`src/rtl/sw4_debounce_unit.sv`:
```
// SW4 debouncer: a stability counter commits the button level, and each committed press toggles
// size_flag_o while the game is idle. Optional macro BTN_SYNC_EN adds a 2-flop input synchronizer.
module sw4_debounce_unit #(
  parameter int unsigned CNT_W = 16
) (
  input  logic clk,
  input  logic rst_n,
  input  logic btn_i,
  input  logic run_flag_i,
  input  logic rtg_btn_i,
  output logic size_flag_o
);

  logic             btn_s;
  logic             btn_db_q, btn_db_d;
  logic [CNT_W-1:0] cnt_q, cnt_d;
  logic             size_flag_q, size_flag_d;
  logic             press;

`ifdef BTN_SYNC_EN
  logic [1:0] sync_q;

  always_ff @(posedge clk or negedge rst_n) begin
    if (!rst_n) begin
      sync_q <= 2'b00;
    end else begin
      sync_q <= {sync_q[0], btn_i};
    end
  end

  assign btn_s = sync_q[1];
`else
  assign btn_s = btn_i;
`endif

  // Commit only after 2**CNT_W consecutive samples that differ from the debounced level.
  always_comb begin
    cnt_d    = cnt_q;
    btn_db_d = btn_db_q;
    press    = 1'b0;
    if (btn_s == btn_db_q) begin
      cnt_d = '0;
    end else if (cnt_q == '1) begin
      btn_db_d = btn_s;
      cnt_d    = '0;
      press    = btn_s;
    end else begin
      cnt_d = cnt_q + CNT_W'(1);
    end
  end

  // Clear beats a simultaneous press; presses during a run are dropped, not queued.
  always_comb begin
    size_flag_d = size_flag_q;
    if (rtg_btn_i) begin
      size_flag_d = 1'b0;
    end else if (press && !run_flag_i) begin
      size_flag_d = ~size_flag_q;
    end
  end

  always_ff @(posedge clk or negedge rst_n) begin
    if (!rst_n) begin
      btn_db_q    <= 1'b0;
      cnt_q       <= '0;
      size_flag_q <= 1'b0;
    end else begin
      btn_db_q    <= btn_db_d;
      cnt_q       <= cnt_d;
      size_flag_q <= size_flag_d;
    end
  end

  assign size_flag_o = size_flag_q;

endmodule

```
`config.mk`:
```
export PLATFORM = asap7
export DESIGN_NAME = sw4_debounce_unit
export DESIGN_NICKNAME = d
export VERILOG_FILES = /design/src/rtl/sw4_debounce_unit.sv
export SDC_FILE = /design/constraint.sdc
export NUM_CORES = 1
export LEC_CHECK = 0
export BUFFER_PORTS_ARGS = -buffer_cell BUFx2_ASAP7_75t_R
export CAP_MARGIN = 20
export CORE_MARGIN = 1
export CORE_UTILIZATION = 43
export CORNER = TC
export DETAILED_ROUTE_END_ITERATION = 16
export PLACE_DENSITY = 0.71
export SLEW_MARGIN = 10
export SYNTH_ARGS = -nofsm -noshare
export SYNTH_HDL_FRONTEND = slang
export SYNTH_SLANG_ARGS = --single-unit
```
`constraint.sdc`:
```
# times in ps, capacitances in fF
create_clock -name clk -period 350 [get_ports clk]
set_clock_uncertainty 10 [all_clocks]
set_input_delay 17.5 -clock clk [delete_from_list [all_inputs] [get_ports clk]]
set_output_delay 17.5 -clock clk [all_outputs]
set_load 2 [all_outputs]
```
==> run_results.csv <==
group,metric,value,unit
place,numPortBuffers,5,
layout,layout-drive-gt1-share,27.9,%
routing,finalWirelength,184,µm
clock_tree,clockBufferDepth,2,
timing,timing.hold.ws,6.35,ps
pwr,power.leakage,9.29,nW
worst_setup_path,path_max_fanout,9,
global_routing,grt_pass1_vias,775,
routing,num_vias,790,
logic_synthesis,yosysTopAreaCell,"DFFASRHQNx1",
logic_synthesis,synth.area.top_cells,"DFFASRHQNx1 (52%), OAI21x1 (7.1%), XOR2x2 (6.1%), AND3x1 (5.3%), OR4x1 (4.6%)",
global_routing,grt.total_usage,4.52,%
clock_tree,htree_num_levels,1,
global_routing,grt.busiest_layer,"M2",
routing,drc_errors,0,
timing,tns,0,ps
layout,area_growth_syn_to_layout,18.0,%
pwr,comb_power_share,11.1,%
global_routing,grt_use_m2,9.79,%
timing,rsz0062_at_grt,"no",
timing,setup_viol,0,
worst_setup_path,worst_r2r_path_depth,4,
pwr,power.density,4470,mW/mm²
worst_hold_path,holdPathEnd,"size_flag_o",
die,ios,6,
logic_synthesis,synth.avg_cell_area,0.167,µm²
layout,num-fill-cells,147,
timing,worst-slew-pin-transition,91.9,ps
worst_setup_path,cpMostUsedCell,"OR4x1",
layout,antenna_cells,0,
pwr,seqPwrFrac,51.6,%
logic_synthesis,synth_comb_area_leader,"simple AND/OR/NAND/NOR gates",
timing,drv_slew,0,
worst_setup_path,worstPathArrival,328,ps
pwr,max-vdd-ir-drop,2300,µV
worst_setup_path,path_cells,"OR5x1, OR4x1, OR4x1, OA21x2",
clock_tree,cts_tree,"built",
routing,drt_iter0_drc,40,
logic_synthesis,yosys.area_share.simple,24.7,%
routing,detail-route-antenna-nets,0,
layout,final_util,52.4,%
place,hpwlAfterDp,136,µm
logic_synthesis,async_flop_share,100,%
worst_setup_path,critPathKind,"flip-flop to flip-flop",
logic_synthesis,synth_top_area_share,51.7,%
die,dieArea,56.9,µm²
die,initial_core_util,44.4,%
worst_setup_path,reg2reg_to,"btn_db_q",
global_routing,grt_pass1_wl,338,µm
clock_tree,clkLatencyLatePin,44,ps
timing,period_share,84.2,%
clock_tree,cts.repair.resized,0,
worst_hold_path,hold_path.class,"input port to flip-flop",
global_routing,grt_util_m3,9.01,%
logic_synthesis,yosysMostFrequentCell,"DFFASRHQNx1",
clock_tree,cts.clk_slew.worst_paths,29,ps
global_routing,grt_max_degree,19,
logic_synthesis,synth_cell_types,23,
logic_synthesis,synth.top_cells.by_count,"DFFASRHQNx1 (18), AND3x1 (8), OAI21x1 (8), AND2x2 (6), OR4x1 (6)",
worst_setup_path,crit_required,383,ps
die,coreArea,29.7,µm²
status,status,"complete, no violations",
clock_tree,cts_root_buf,"BUFx2",
logic_synthesis,synth_xor_xnor_area_share,7.28,%
routing,dr.pass1.iters,2,
logic_synthesis,yosysWarningCount,1,
logic_synthesis,syn-instance-count,79,
worst_hold_path,min_path_cells,4,
logic_synthesis,ys_ff_latch,18,
timing,hold_viol,0,
pwr,p_clk_share,37.4,%
pwr,p_int,0.0469,mW
die,row_count,20,
timing,fmax,3.39,GHz
timing,finalCriticalPeriod,295,ps
worst_setup_path,r2r_start,"cnt_q[3]",
worst_setup_path,crit_slowest_cell,"DFFASRHQNx1",
place,routabilityCongestion,0.458,
worst_setup_path,r2r_setup_slack,55,ps
worst_hold_path,min-delay-start,"rtg_btn_i",
layout,nets,111,
run,maxCapViolations,0,
logic_synthesis,synth-seq-area-share,51.7,%
routing,wire_per_inst,1.28,µm
logic_synthesis,synth_area,13.2,µm²
global_routing,grt_overflow,0,
global_routing,grt_use_m4,1.58,%
worst_setup_path,critPathTopFamily,"simple AND/OR/NAND/NOR gates",
routing,routed_via_density,5.49,
die,die_w,7.54,µm
worst_setup_path,slowest_delay,77,ps
worst_setup_path,end_kind,"flip-flop",
die,fp.dieH,7.54,µm
logic_synthesis,yosys.area_share.adder,0,%
logic_synthesis,synth_compound_area_share,11.9,%
pwr,power_switching,0.0228,mW
worst_setup_path,cp.buffers_inverters,0,
clock_tree,cts_buffers,3,
pwr,p_sw_share,32.7,%
clock_tree,clock_sinks,18,
worst_setup_path,critPathLaunchType,"flip-flop",
timing,slew-limit-headroom,71.3,%
pwr,total_power,0.0697,mW
logic_synthesis,synthFlopType,"DFFASRHQNx1",
## how the worst max path moves through the flow
stage                   from  endpoint  cells past startpoint
CTS                 cnt_q[3]  btn_db_q                      4
finish              cnt_q[3]  btn_db_q                      4
floorplan           cnt_q[3]  btn_db_q                      5
global placement    cnt_q[3]  btn_db_q                      4
detailed placement  cnt_q[3]  btn_db_q                      4
global route        cnt_q[0]  btn_db_q                      4
## registers in the layout, summed over array words and instances (netlist names)
| signal | count |
|---|---|
| btn_db_q | 1 |
| cnt_q | 16 |
| size_flag_o | 1 |
## worst register-to-register path, delay by kind of cell, from the launching register on
family,cells,stage delay (ps)
AOI/OAI and AO/OA,1,19
DFF,1,77
and+or+nand+nor,3,189
## logic make-up (layout without fill, tap and decap cells)
group / count (synthesis) / in the layout
other cells: 1 / 18
compound gates: 13 / 13
simple gates: 34 / 34
flops: 18 / 18
buf+inv: 7 / 15
xor+xnor: 6 / 6
## layer usage
layer  wire (µm)  vias to the layer above  part of all wire (%)
M2            74                      455                    40
M1             -                      308                     -
M4            12                        4                   6.5
M5             3                        0                   1.6
M7             0                        -                     0
M3            94                       23                    51
M6             0                        0                     0
## placed cells by master, fill, tap and decap left out, drive strengths merged, types with 3 or more instances in the layout
master	synthesis	final
AND2	6	6
AND3	8	8
BUF	4	12
DFFASRHQN	18	18
INV	3	3
OAI21	8	8
OR3	4	4
OR4	6	6
TIEHI	1	18
XOR2	5	5
## layout make-up
type	instances	area [µm²]	area share [%]
sequential	18	6.82	43.8
multi-input combinational	53	5.80	37.2
timing repair buffer	9	0.656	4.21
tie	18	0.787	5.05
clock buffer	3	0.219	1.40
inverter	3	0.131	0.842
tap	40	1.17	7.48
## through the flow
step / instance area [µm²] / worst slack [ps] / instances
floorplan: 14.0 / 77.4 / 96
global placement: 15.1 / 60.0 / 137
detailed placement: 15.1 / 56.7 / 137
CTS: 15.6 / 56.6 / 144
global route: 15.6 / 47.8 / 144
finish: 15.6 / 55.3 / 144
## power by group through the flow
stage / Combinational, mW / Sequential (mW) / Clock, mW
after floorplan: 0.00479 / 0.0370 / 0
after global placement: 0.00688 / 0.0371 / 0
after detailed placement: 0.00696 / 0.0371 / 0
after CTS: 0.00773 / 0.0359 / 0.0274
after global routing: 0.00828 / 0.0360 / 0.0288
final: 0.00773 / 0.0359 / 0.0260
## what timing repair did
item,CTS,global route
hold endpoints to repair,19,0
hold buffers,4,0
endpoints found under the setup margin,0,0
setup buffers,0,0
Note: power is estimated with default switching activity, not from simulation.
